<file path="config.mk">
export PLATFORM = ihp-sg13g2
export DESIGN_NAME = noc_eject
export DESIGN_NICKNAME = d
export VERILOG_FILES = /design/src/rtl/noc_eject.sv
export SDC_FILE = /design/constraint.sdc
export NUM_CORES = 1
export LEC_CHECK = 0
export ABC_AREA = 1
export BUFFER_PORTS_ARGS = -buffer_cell sg13g2_buf_2
export CAP_MARGIN = 20
export CORE_MARGIN = 20
export CORE_UTILIZATION = 40
export DETAILED_ROUTE_END_ITERATION = 10
export GPL_TIMING_DRIVEN = 0
export HOLD_SLACK_MARGIN = 0.1
export REMOVE_ABC_BUFFERS = 1
export SKIP_LAST_GASP = 1
export SLEW_MARGIN = 5
export SYNTH_ARGS = -nofsm -noshare
export SYNTH_HDL_FRONTEND = slang
export SYNTH_SLANG_ARGS = --single-unit
</file>
<file path="constraint.sdc">
create_clock -name clk -period 2.9 [get_ports clk]
set_input_delay 0.29 -clock clk [delete_from_list [all_inputs] [get_ports clk]]
set_output_delay 0.29 -clock clk [all_outputs]
set_load 0.05 [all_outputs]
</file>
<file path="src/rtl/noc_eject.sv">
// -----------------------------------------------------------------------------
// noc_eject : ring-stop eject stage
//
// Registers the arbitrated flit stream. Valid flits whose destination field
// matches NODE_ID are removed into a local eject FIFO that drains to the core
// over a valid/ready handshake. Every other valid flit is forwarded unchanged
// to the next ring stop, and invalid flits are forwarded as all zeros. The
// ring cannot be stalled, so a hit arriving while the FIFO is full (and not
// popping) is dropped and flagged on the sticky overflow_o.
//
// Optional feature (macro NOC_EJECT_DROP_CNT_EN):
//   adds drop_cnt_o[15:0], a saturating count of dropped flits.
//
// Ports:
//   clk            in   clock, all state on rising edge
//   rst            in   asynchronous active-low reset
//   noc_i          in   flit from upstream arbiter (bit VALID_BIT_OFFSET = valid)
//   noc_o          out  flit to next ring stop (2-cycle latency)
//   core_o         out  eject FIFO head flit, zero when FIFO empty
//   core_valid_o   out  core_o holds a flit
//   core_rdy_i     in   core accepts core_o this cycle
//   almost_full_o  out  FIFO occupancy >= AFULL_THRESH
//   overflow_o     out  sticky: an ejected flit was dropped
//   drop_cnt_o     out  (NOC_EJECT_DROP_CNT_EN only) dropped-flit counter
// -----------------------------------------------------------------------------
module noc_eject #(
    parameter int                    DATA_WIDTH       = 65,
    parameter int                    VALID_BIT_OFFSET = 64,
    parameter int                    DEST_OFFSET      = 56,
    parameter int                    DEST_WIDTH       = 4,
    parameter logic [DEST_WIDTH-1:0] NODE_ID          = {DEST_WIDTH{1'b0}},
    parameter int                    BUF_DEPTH        = 16,
    parameter int                    LOG2_BUF_DEPTH   = 4,
    parameter int                    AFULL_THRESH     = 12
) (
    input  logic                  clk,
    input  logic                  rst,
    input  logic [DATA_WIDTH-1:0] noc_i,
    output logic [DATA_WIDTH-1:0] noc_o,
    output logic [DATA_WIDTH-1:0] core_o,
    output logic                  core_valid_o,
    input  logic                  core_rdy_i,
    output logic                  almost_full_o,
    output logic                  overflow_o
`ifdef NOC_EJECT_DROP_CNT_EN
    ,
    output logic [15:0]           drop_cnt_o
`endif
);

    localparam int CNT_W = LOG2_BUF_DEPTH + 1;

    localparam logic [CNT_W-1:0]          FULL_LVL  = CNT_W'(BUF_DEPTH);
    localparam logic [CNT_W-1:0]          AFULL_LVL = CNT_W'(AFULL_THRESH);
    localparam logic [CNT_W-1:0]          CNT_ZERO  = {CNT_W{1'b0}};
    localparam logic [CNT_W-1:0]          CNT_ONE   = {{LOG2_BUF_DEPTH{1'b0}}, 1'b1};
    localparam logic [LOG2_BUF_DEPTH-1:0] PTR_ZERO  = {LOG2_BUF_DEPTH{1'b0}};
    localparam logic [LOG2_BUF_DEPTH-1:0] PTR_ONE   = {{(LOG2_BUF_DEPTH-1){1'b0}}, 1'b1};
    localparam logic [DATA_WIDTH-1:0]     FLIT_ZERO = {DATA_WIDTH{1'b0}};

    logic [DATA_WIDTH-1:0]     in_r;
    logic [DATA_WIDTH-1:0]     mem_r [BUF_DEPTH];
    logic [LOG2_BUF_DEPTH-1:0] wr_ptr_r;
    logic [LOG2_BUF_DEPTH-1:0] rd_ptr_r;
    logic [CNT_W-1:0]          count_r;
    logic                      overflow_r;

    logic                      hit_s;
    logic                      full_s;
    logic                      valid_s;
    logic                      pop_s;
    logic                      push_s;
    logic                      drop_s;
    logic [DATA_WIDTH-1:0]     fwd_s;
    logic [DATA_WIDTH-1:0]     head_s;
    logic [CNT_W-1:0]          count_nxt_s;

    // Hit decode, FIFO handshake terms and forward-path data selection.
    always_comb begin
        hit_s   = in_r[VALID_BIT_OFFSET] &&
                  (in_r[DEST_OFFSET +: DEST_WIDTH] == NODE_ID);
        full_s  = (count_r == FULL_LVL);
        valid_s = (count_r != CNT_ZERO);
        pop_s   = valid_s && core_rdy_i;
        // When full, a simultaneous pop frees the slot the push overwrites;
        // the popped head is consumed on the same edge the new flit lands.
        push_s  = hit_s && (!full_s || pop_s);
        drop_s  = hit_s && full_s && !pop_s;

        if (in_r[VALID_BIT_OFFSET] && !hit_s) begin
            fwd_s = in_r;
        end else begin
            fwd_s = FLIT_ZERO;
        end

        // Stale RAM contents are never exposed to the core.
        if (valid_s) begin
            head_s = mem_r[rd_ptr_r];
        end else begin
            head_s = FLIT_ZERO;
        end
    end

    // Occupancy next-state: push and pop together leave the count unchanged.
    always_comb begin
        count_nxt_s = count_r;
        case ({push_s, pop_s})
            2'b10:   count_nxt_s = count_r + CNT_ONE;
            2'b01:   count_nxt_s = count_r - CNT_ONE;
            default: count_nxt_s = count_r;
        endcase
    end

    // Pipeline registers, FIFO pointers, occupancy and sticky overflow flag.
    always_ff @(posedge clk or negedge rst) begin
        if (!rst) begin
            in_r       <= FLIT_ZERO;
            noc_o      <= FLIT_ZERO;
            wr_ptr_r   <= PTR_ZERO;
            rd_ptr_r   <= PTR_ZERO;
            count_r    <= CNT_ZERO;
            overflow_r <= 1'b0;
        end else begin
            in_r    <= noc_i;
            noc_o   <= fwd_s;
            count_r <= count_nxt_s;
            if (push_s) begin
                wr_ptr_r <= wr_ptr_r + PTR_ONE;
            end
            if (pop_s) begin
                rd_ptr_r <= rd_ptr_r + PTR_ONE;
            end
            if (drop_s) begin
                overflow_r <= 1'b1;
            end
        end
    end

    // FIFO storage; contents are qualified by count_r, so no reset needed.
    always_ff @(posedge clk) begin
        if (push_s) begin
            mem_r[wr_ptr_r] <= in_r;
        end
    end

    assign core_o        = head_s;
    assign core_valid_o  = valid_s;
    assign almost_full_o = (count_r >= AFULL_LVL);
    assign overflow_o    = overflow_r;

`ifdef NOC_EJECT_DROP_CNT_EN
    logic [15:0] drop_cnt_r;

    // Saturating count of flits lost to eject overflow.
    always_ff @(posedge clk or negedge rst) begin
        if (!rst) begin
            drop_cnt_r <= 16'd0;
        end else if (drop_s && (drop_cnt_r != 16'hFFFF)) begin
            drop_cnt_r <= drop_cnt_r + 16'd1;
        end
    end

    assign drop_cnt_o = drop_cnt_r;
`endif

endmodule

</file>
==> flow_metrics.py, run 1 <==
metrics = {
    "place": {
        "dp_hpwl_mm": 183,
        "placed_cell_area_mm2": 0.107,
        "dp_slack_ns": -0.897,
        "io_buffers": 200,
        "gp_congestion": 0.502,
    },
    "yosys": {
        "netlist.area_leader.share": 0.579,
        "synthTopCellsByArea": "dfrbpq_1 (58%), o21ai_1 (8.4%), nand2_1 (8.3%)",
        "yosysWarningCount": 1,
        "syn_area_per_cell_um2": 17.7,
        "ys_ff_latch": 1184,
        "synth_top_cell_by_area": "dfrbpq_1",
        "netlist_area_mm2": 0.100,
        "synth_cell_types": 29,
        "syn_inst": 5667,
        "ys_seq_area_frac": 0.579,
    },
    "route": {
        "wirelength_mm": 249,
        "wire_per_inst_um": 33.3,
        "drtIter0Drc": 2850,
        "routed-wl-metal4_mm": 13.2,
        "num_vias": 45078,
        "first_pass_iters": 5,
        "viasPerCell": 6.04,
        "wl_metal3_mm": 114,
        "wl_metal2_mm": 120,
        "ant_nets": 0,
        "drc": 0,
    },
    "timing": {
        "worstMarginPinSlew_ns": 0.511,
        "slew_headroom": 0.796,
        "fin_crit_sh": 0.934,
        "skew_ns": 0.00990,
        "max_freq_mhz": 369,
        "min_period_ns": 2.71,
        "setup_tns_ns": 0,
        "rsz0062_at_grt": "yes",
        "finalHoldViolCount": 0,
        "timing.final.ws_setup_ns": 0.193,
        "slew_viol_final": 0,
        "drv_fanout": 1,
        "setup_viol": 0,
    },
    "clock_network": {
        "htree_num_levels": 5,
        "cts.sinks": 1184,
        "clockBufferDepth": 4,
        "clkLatencyLatePin_ns": 0.43,
        "cts_tree": "built",
        "path_clk_slew_ns": 0.02,
        "root_buffer": "buf_16",
        "cts_buffers": 197,
    },
    "power_and_ir_drop": {
        "switchingPower_w": 0.0144,
        "power.leakage_nw": 8780,
        "seqPwrFrac": 0.465,
        "max-vdd-ir-drop_uv": 14200,
        "switching_share": 0.269,
        "p_int_w": 0.0392,
        "total_power_w": 0.0536,
        "p_comb_frac": 0.242,
        "clkPwrFrac": 0.293,
        "cellPowerDensity_mw_per_mm2": 453,
    },
    "global_routing": {
        "use_metal3": 0.179,
        "grt_pass1_vias": 44133,
        "antenna_found_initial": 2,
        "grtUsagemetal4": 0.00464,
        "grt_pass1_wl_mm": 355,
        "overflow": 0,
        "grt_usage": 0.106,
        "gr-usage-metal2": 0.248,
        "grt_max_degree": 17,
        "busiest_layer": "Metal2",
    },
    "final_layout": {
        "utilization": 0.478,
        "multiInputGateArea_mm2": 0.0327,
        "layout-drive-gt1-share": 0.0826,
        "fill_cells": 14179,
        "nets": 7517,
        "area_growth_pct": 18.1,
        "final_area_mm2": 0.118,
        "regArea_mm2": 0.0580,
    },
    "job": {
        "cap_violations": 0,
    },
    "setup_path": {
        "cp-endpoint": "core_o[33]",
        "crit_path_end_kind": "primary output",
        "reg2reg_depth": 13,
        "crit_path_max_fanout": 8,
        "cp-start-kind": "register",
        "startpoint": "rd_ptr_r[0]",
        "critical_path_class": "register to primary output",
        "cp_data_required_time_ns": 2.61,
        "crit-reg2reg-launch": "count_r[0]",
        "reg2reg_to": "mem_r[13][54]",
        "arrival_ns": 2.42,
        "r2r_slack_ns": 0.40,
    },
    "floorplan": {
        "row_count": 131,
        "dieArea_mm2": 0.292,
        "die_w_um": 540,
        "die_h_um": 540,
        "nWellTaps": 0,
        "initial_core_util": 0.405,
        "io_pins": 201,
        "coreArea_mm2": 0.248,
    },
    "status": {
        "violations": "fanout limit",
        "status": "finished, violations left",
    },
    "hold_path": {
        "min_path_type": "input pin to register",
        "min-delay-start": "core_rdy_i",
    },
}
==> registers in the layout (all words and copies together) (netlist names) <==
signal,flops
rd_ptr_r,4
overflow_o,1
in_r,65
noc_o,65
wr_ptr_r,4
count_r,5
mem_r,1040
==> layout make-up <==
cell class / instances / share of cell area
flip-flops and latches: 1184 / 0.490
repair buffers: 1053 / 0.0814
diodes: 1 / 0.0000460
inverters: 180 / 0.00860
tie cells: 1040 / 0.0638
multi-input cells: 3793 / 0.276
clock buffers: 209 / 0.0801
==> power by group through the flow <==
| stage | sequential, W | clock, W | combinational, W |
|---|---|---|---|
| after floorplan | 0.0254 | 0 | 0.00795 |
| after global placement | 0.0256 | 0 | 0.00882 |
| final | 0.0249 | 0.0157 | 0.0130 |
| after global routing | 0.0250 | 0.0163 | 0.0141 |
| after detailed placement | 0.0251 | 0 | 0.0118 |
| after CTS | 0.0249 | 0.0157 | 0.0127 |
==> timing repair <==
item                       4_1_cts  5_1_grt
hold endpoints to repair        65        0
setup buffers                    2        1
hold buffers                    65        0
pin swaps                        9       11
setup endpoints to repair       65       65
resized for setup              244       45
==> critical path: stages (launching register included) <==
cell and delay, ns:
dfrbpq_2 0.23, buf_4 0.18, buf_4 0.16, inv_4 0.08, buf_2 0.14, buf_1 0.17, buf_4 0.15, buf_2 0.15
nand2b_1 0.06, nand3_1 0.09, nand3_1 0.07, nand3_1 0.12, a21oi_2 0.18, buf_4 0.19
==> worst min-delay path by stage <==
stage | to | slack, ns | depth (start not counted)
finish | rd_ptr_r[0] | 0.18 | 3
global route | rd_ptr_r[0] | 0.11 | 3
CTS | rd_ptr_r[0] | 0.10 | 3
detailed placement | noc_o[58] | 0.25 | 2
global placement | noc_o[59] | 0.25 | 2
floorplan | noc_o[58] | 0.25 | 2
==> through the flow <==
| step | std cells | hold WS [ns] |
|---|---|---|
| after floorplan | 6197 | 0.246 |
| after global placement | 6397 | 0.252 |
| after detailed placement | 7186 | 0.255 |
| after CTS | 7458 | 0.102 |
| after global routing | 7459 | 0.109 |
| final | 7460 | 0.178 |
==> logic make-up after synthesis <==
| group | share of synthesized area |
|---|---|
| other | 0.0000724 |
| XOR/XNOR | 0.00116 |
| AO/OA/AOI/OAI | 0.123 |
| buffers and inverters | 0.0970 |
| AND/OR/NAND/NOR | 0.200 |
| flip-flops | 0.579 |
==> routing by layer <==
layer | vias to the layer above | share of wire
Metal3 | 1512 | 0.46
Metal2 | 21202 | 0.48
Metal4 | 59 | 0.053
Metal5 | - | 0.0027
Metal1 | 22305 | -
==> Yosys cell counts, drive strengths merged <==
master  instances
a22oi          92
a21oi         319
nor3            1
nor2b          56
buf           509
tiehi           1
nor4            1
or2             1
inv           180
a221oi          1
nand2b        488
and2            1
nand2        1169
nand3         630
o21ai         927
dfrbpq       1184
xnor2           8
nand3b          2
nor2           95
a21o            2
==> cells in the final DEF (no fill, tap or decap), drive strengths merged <==
master and instances:
buf 1197, dfrbpq 1184, nand2 1169, tiehi 1040, o21ai 927, nand3 630, nand2b 488, a21oi 319
inv 180, nor2 95, a22oi 92, dlygate4sd3 65, nor2b 56, xnor2 8, a21o 2, nand3b 2
antennanp 1, or2 1, nor3 1, and2 1, nor4 1, a221oi 1
Note: power is estimated with default switching activity, not from simulation.
==> run 2, diff against run 1 <==
--- a/config.mk
+++ b/config.mk
@@ -6,10 +6,10 @@
 export NUM_CORES = 1
 export LEC_CHECK = 0
 export ABC_AREA = 1
-export BUFFER_PORTS_ARGS = -buffer_cell sg13g2_buf_2
+export BUFFER_PORTS_ARGS = -buffer_cell sg13g2_buf_4
 export CAP_MARGIN = 20
 export CORE_MARGIN = 20
-export CORE_UTILIZATION = 40
+export CORE_UTILIZATION = 35
 export DETAILED_ROUTE_END_ITERATION = 10
 export GPL_TIMING_DRIVEN = 0
 export HOLD_SLACK_MARGIN = 0.1
==> flow_metrics.py, run 2 (same netlist as run 1, synthesis figures left out) <==
metrics = {
    "route": {
        "first_pass_iters": 5,
        "drc": 0,
        "num_vias": 45001,
        "wl_metal2_mm": 122,
        "drtIter0Drc": 3027,
        "wl_metal3_mm": 120,
        "viasPerCell": 6.03,
        "routed-wl-metal4_mm": 13.5,
        "wire_per_inst_um": 34.4,
        "ant_nets": 0,
        "wirelength_mm": 257,
    },
    "setup_path": {
        "slowest_delay_ns": 0.23,
        "cp_data_required_time_ns": 2.61,
        "cp-start-kind": "register",
        "crit-reg2reg-launch": "in_r[64]",
        "arrival_ns": 2.48,
        "reg2reg_to": "mem_r[14][54]",
        "crit_path_top_delay_cell": "dfrbpq_1",
        "reg2reg_depth": 10,
        "crit_chain": "buf_4 > inv_2 > buf_2 > buf_4 > nor2_2 > buf_4 > buf_4 > buf_4 > buf_4 > a21oi_1 > nand3_1 > nand3_1 > a21oi_2 > buf_8",
        "crit_path_end_kind": "primary output",
        "crit_path_frequent_cell": "buf_4",
        "critical_path_class": "register to primary output",
        "crit_path_max_fanout": 8,
        "r2r_slack_ns": 0.40,
    },
    "place": {
        "io_buffers": 200,
        "placed_cell_area_mm2": 0.108,
        "gp_congestion": 0.483,
        "dp_hpwl_mm": 190,
    },
    "hold_path": {
        "min_path_type": "register to register",
        "min-delay-start": "mem_r[13][56]",
        "hold_path_end": "mem_r[13][56]",
        "min_path_cells": 2,
    },
    "timing": {
        "setup_viol": 0,
        "worstMarginPinSlew_ns": 0.606,
        "slew_headroom": 0.758,
        "slew_viol_final": 0,
        "fin_crit_sh": 0.955,
        "finalHoldViolCount": 0,
        "max_freq_mhz": 361,
        "fin_hold_ws_ns": 0.271,
        "skew_ns": 0.0123,
        "drv_fanout": 1,
        "rsz0062_at_grt": "yes",
        "setup_tns_ns": 0,
        "min_period_ns": 2.77,
    },
    "status": {
        "status": "finished, violations left",
        "violations": "fanout limit",
    },
    "clock_network": {
        "cts.sinks": 1184,
        "path_clk_slew_ns": 0.02,
        "cts_buffers": 197,
        "htree_num_levels": 5,
        "root_buffer": "buf_16",
        "clockBufferDepth": 4,
        "clkLatencyLatePin_ns": 0.43,
        "post-cts-setup-buffer-count": 0,
        "cts_tree": "built",
    },
    "global_routing": {
        "antenna_found_initial": 0,
        "grt_pass1_vias": 44301,
        "overflow": 0,
        "grt_usage": 0.0976,
        "grt_pass1_wl_mm": 364,
        "grt_max_degree": 17,
    },
    "floorplan": {
        "nWellTaps": 0,
        "row_count": 140,
        "coreArea_mm2": 0.283,
        "dieArea_mm2": 0.331,
        "io_pins": 201,
        "initial_core_util": 0.354,
        "die_h_um": 575,
        "die_w_um": 575,
    },
    "final_layout": {
        "nets": 7520,
        "layout_common_cells": "dfrbpq_1 (1183), nand2_1 (1152), tiehi (1040)",
        "largest_reg_flops": 1040,
        "num_antenna_cells": 0,
        "layout-drive-gt1-share": 0.0843,
        "area_growth_pct": 18.9,
        "regMostFlops": "mem_r",
        "top_regs": "mem_r x1040, in_r x65, noc_o x65",
        "utilization": 0.421,
        "layout_commonest_cell": "dfrbpq_1",
        "final_area_mm2": 0.119,
    },
    "power_and_ir_drop": {
        "total_power_w": 0.0539,
        "power.leakage_nw": 10900,
        "max-vdd-ir-drop_uv": 26000,
        "cellPowerDensity_mw_per_mm2": 452,
    },
    "job": {
        "cap_violations": 0,
    },
}
==> run 2: cell types whose count changed in the layout (fill, tap and decap cells not counted), moves of 5 or more <==
cell,change
buf_1,-6
buf_4,+171
buf_8,-15
a21oi_2,+5
a21oi_1,-5
buf_2,-148
==> run 2: metrics by stage <==
stage | setup WS [ns] | instances
2_1_floorplan | -5.29 | 6197
4_1_cts | -0.00302 | 7463
3_3_place_gp | -18.84 | 6397
6_report | 0.129 | 7462
5_1_grt | -0.0546 | 7462
3_5_place_dp | -0.658 | 7192
==> run 2: worst max-delay path by stage <==
stage	from	endpoint	depth (start not counted)
final	rd_ptr_r[1]	core_o[44]	14
after global routing	rd_ptr_r[1]	core_o[43]	11
after CTS	rd_ptr_r[0]	core_o[27]	14
after detailed placement	rd_ptr_r[0]	core_o[44]	16
after global placement	rd_ptr_r[0]	core_o[4]	6
after floorplan	rd_ptr_r[0]	core_o[4]	5
==> run 2: layout make-up <==
class | instances | area [um2]
fill | 17003 | 164000
sequential | 1184 | 58000
multi-input combinational | 3793 | 32700
timing repair buffer | 1056 | 10400
clock buffer | 209 | 9480
tie | 1040 | 7550
inverter | 180 | 1020
==> run 2: critical path, delay by kind of cell, from the launching register on <==
family,cells,cell delay [ns]
AOI/OAI and AO/OA,2,0.27
buffers and inverters,9,1.29
DFF,1,0.23
and+or+nand+nor,3,0.25
==> run 2: power breakdown <==
group,total [W],internal (W),switching (W)
logic,0.0132,0.00438,0.00881
clock network,0.0158,0.0105,0.00529
registers,0.0249,0.0244,0.000550
total,0.0539,0.0392,0.0147
==> run 2: timing repair <==
item | in CTS | in global routing
gates resized for setup | 169 | 76
endpoints found under the hold margin | 67 | 0
endpoints found under the setup margin | 65 | 64
pin swaps | 4 | 13
hold buffers | 66 | 0
==> run 2: routing by layer <==
layer	global-route usage	share of wire	vias to the layer above
Metal2	0.221	0.47	21082
Metal3	0.169	0.47	1537
Metal1	-	-	22321
Metal5	0.00104	0.0046	-
Metal4	0.00469	0.053	61
==> run 3, diff against run 2 <==
--- a/config.mk
+++ b/config.mk
@@ -13,6 +13,7 @@
 export DETAILED_ROUTE_END_ITERATION = 10
 export GPL_TIMING_DRIVEN = 0
 export HOLD_SLACK_MARGIN = 0.1
+export PLACE_DENSITY = 0.62
 export REMOVE_ABC_BUFFERS = 1
 export SKIP_LAST_GASP = 1
 export SLEW_MARGIN = 5
==> flow_metrics.py, run 3 (same netlist as run 1, synthesis figures left out) <==
metrics = {
    "route": {
        "wl_metal2_mm": 125,
        "wire_per_inst_um": 34.1,
        "num_vias": 44943,
        "viasPerCell": 6.02,
        "ant_nets": 0,
        "wl_metal3_mm": 115,
        "drtIter0Drc": 3068,
        "drc": 0,
        "first_pass_iters": 5,
        "wirelength_mm": 254,
        "routed-wl-metal4_mm": 13.6,
    },
    "timing": {
        "finalHoldViolCount": 0,
        "min_period_ns": 2.69,
        "max_freq_mhz": 372,
        "fin_crit_sh": 0.928,
        "skew_ns": 0.0254,
        "slew_headroom": 0.729,
        "setup_viol": 0,
        "timing.final.ws_setup_ns": 0.210,
        "rsz0062_at_grt": "yes",
        "slew_viol_final": 0,
        "drv_fanout": 1,
        "worstMarginPinSlew_ns": 0.679,
    },
    "setup_path": {
        "crit_path_end_kind": "primary output",
        "arrival_ns": 2.40,
        "crit_chain": "buf_1 > buf_2 > buf_2 > inv_1 > buf_2 > buf_4 > buf_4 > buf_4 > a21oi_1 > nand3_1 > nand3_1 > a21oi_2 > buf_4",
        "cp_data_required_time_ns": 2.61,
        "crit_path_top_delay_cell": "buf_2",
        "critical_path_class": "register to primary output",
        "crit_path_max_fanout": 8,
        "slowest_delay_ns": 0.18,
        "crit_path_frequent_cell": "buf_4",
        "cp-start-kind": "register",
    },
    "clock_network": {
        "cts_buffers": 197,
        "path_clk_slew_ns": 0.02,
        "cts_tree": "built",
        "root_buffer": "buf_16",
        "clkLatencyLatePin_ns": 0.44,
        "clockBufferDepth": 4,
        "htree_num_levels": 5,
        "cts.sinks": 1184,
    },
    "final_layout": {
        "regMostFlops": "mem_r",
        "final_area_mm2": 0.119,
        "largest_reg_flops": 1040,
        "nets": 7521,
        "area_growth_pct": 19.1,
        "fill_cells": 17058,
        "layout_common_cells": "dfrbpq_1 (1183), nand2_1 (1152), tiehi (1040)",
        "multiInputGateArea_mm2": 0.0327,
        "top_regs": "mem_r x1040, in_r x65, noc_o x65",
        "layout-drive-gt1-share": 0.0859,
        "layout_commonest_cell": "dfrbpq_1",
        "regArea_mm2": 0.0580,
    },
    "status": {
        "status": "finished, violations left",
        "violations": "fanout limit",
    },
    "global_routing": {
        "grt_pass1_wl_mm": 361,
        "overflow": 0,
        "grt_max_degree": 17,
        "grt_pass1_vias": 44016,
        "antenna_found_initial": 2,
        "grt_usage": 0.0970,
    },
    "floorplan": {
        "die_h_um": 575,
        "die_w_um": 575,
        "io_pins": 201,
        "dieArea_mm2": 0.331,
        "row_count": 140,
        "initial_core_util": 0.354,
        "nWellTaps": 0,
        "coreArea_mm2": 0.283,
    },
    "power_and_ir_drop": {
        "cellPowerDensity_mw_per_mm2": 452,
        "max-vdd-ir-drop_uv": 16100,
        "power.leakage_nw": 10900,
    },
    "place": {
        "gp_congestion": 0.481,
        "dp_slack_ns": -1.06,
        "placed_cell_area_mm2": 0.108,
        "io_buffers": 200,
        "dp_hpwl_mm": 187,
    },
    "job": {
        "cap_violations": 0,
    },
    "hold_path": {
        "min_path_type": "register to register",
    },
}
run 3: worst paths after layout:
path | start | to | slack, ns | cells after the start
worst min register to register | in_r[58] | noc_o[58] | 0.26 | 2
worst max-delay path | rd_ptr_r[2] | core_o[24] | 0.21 | 13
worst min-delay path | in_r[58] | noc_o[58] | 0.26 | 2
worst max register to register | in_r[64] | mem_r[7][15] | 0.33 | 10
min in group asynchronous | rst | noc_o[30] | 0.92 | 3
max in group asynchronous | rst | noc_o[59] | 0.76 | 7
run 3: where the power goes:
group	switching [W]	internal, W	total (W)
Combinational	0.00878	0.00448	0.0133
Clock	0.00528	0.0105	0.0158
Sequential	0.000551	0.0244	0.0249
run 3: per-stage QoR:
| step | hold slack (ns) | total power, W | util | TNS [ns] | cells |
|---|---|---|---|---|---|
| CTS | 0.124 | 0.0538 | 0.420 | -0.0764 | 7464 |
| global placement | 0.255 | 0.0347 | 0.360 | -1881.56 | 6397 |
| floorplan | 0.246 | 0.0333 | - | -338.38 | 6197 |
| detailed placement | 0.256 | 0.0374 | 0.380 | -36.71 | 7189 |
| finish | 0.265 | 0.0540 | 0.422 | 0 | 7465 |
| global route | 0.120 | 0.0560 | 0.422 | -0.0376 | 7463 |
run 3: critical path, delay by kind of cell, from the launching register on:
| family | cells | cell delay [ns] |
|---|---|---|
| AND/OR/NAND/NOR | 2 | 0.16 |
| flip-flops | 1 | 0.16 |
| AO/OA/AOI/OAI | 2 | 0.20 |
| buffers and inverters | 9 | 1.45 |
run 3: layer usage:
layer	share of wire	vias to the layer above	GRT usage
Metal1	-	22335	-
Metal2	0.49	21022	0.228
Metal3	0.45	1529	0.161
Metal4	0.053	57	0.00441
Metal5	0.0043	-	0.000673
run 3: final cells by class:
class | count | area share
Multi-Input combinational cell | 3793 | 0.274
Inverter | 180 | 0.00853
Sequential cell | 1184 | 0.486
Timing Repair Buffer | 1057 | 0.0887
Antenna cell | 2 | 0.0000913
Clock buffer | 209 | 0.0795
Tie cell | 1040 | 0.0633
run 3: timing repair:
action	4_1_cts	5_1_grt
gates resized for setup	212	65
endpoints found under the setup margin	65	65
endpoints found under the hold margin	67	0
hold buffers	66	0
pin swaps	9	11
gates cloned	0	0
setup buffers	4	0
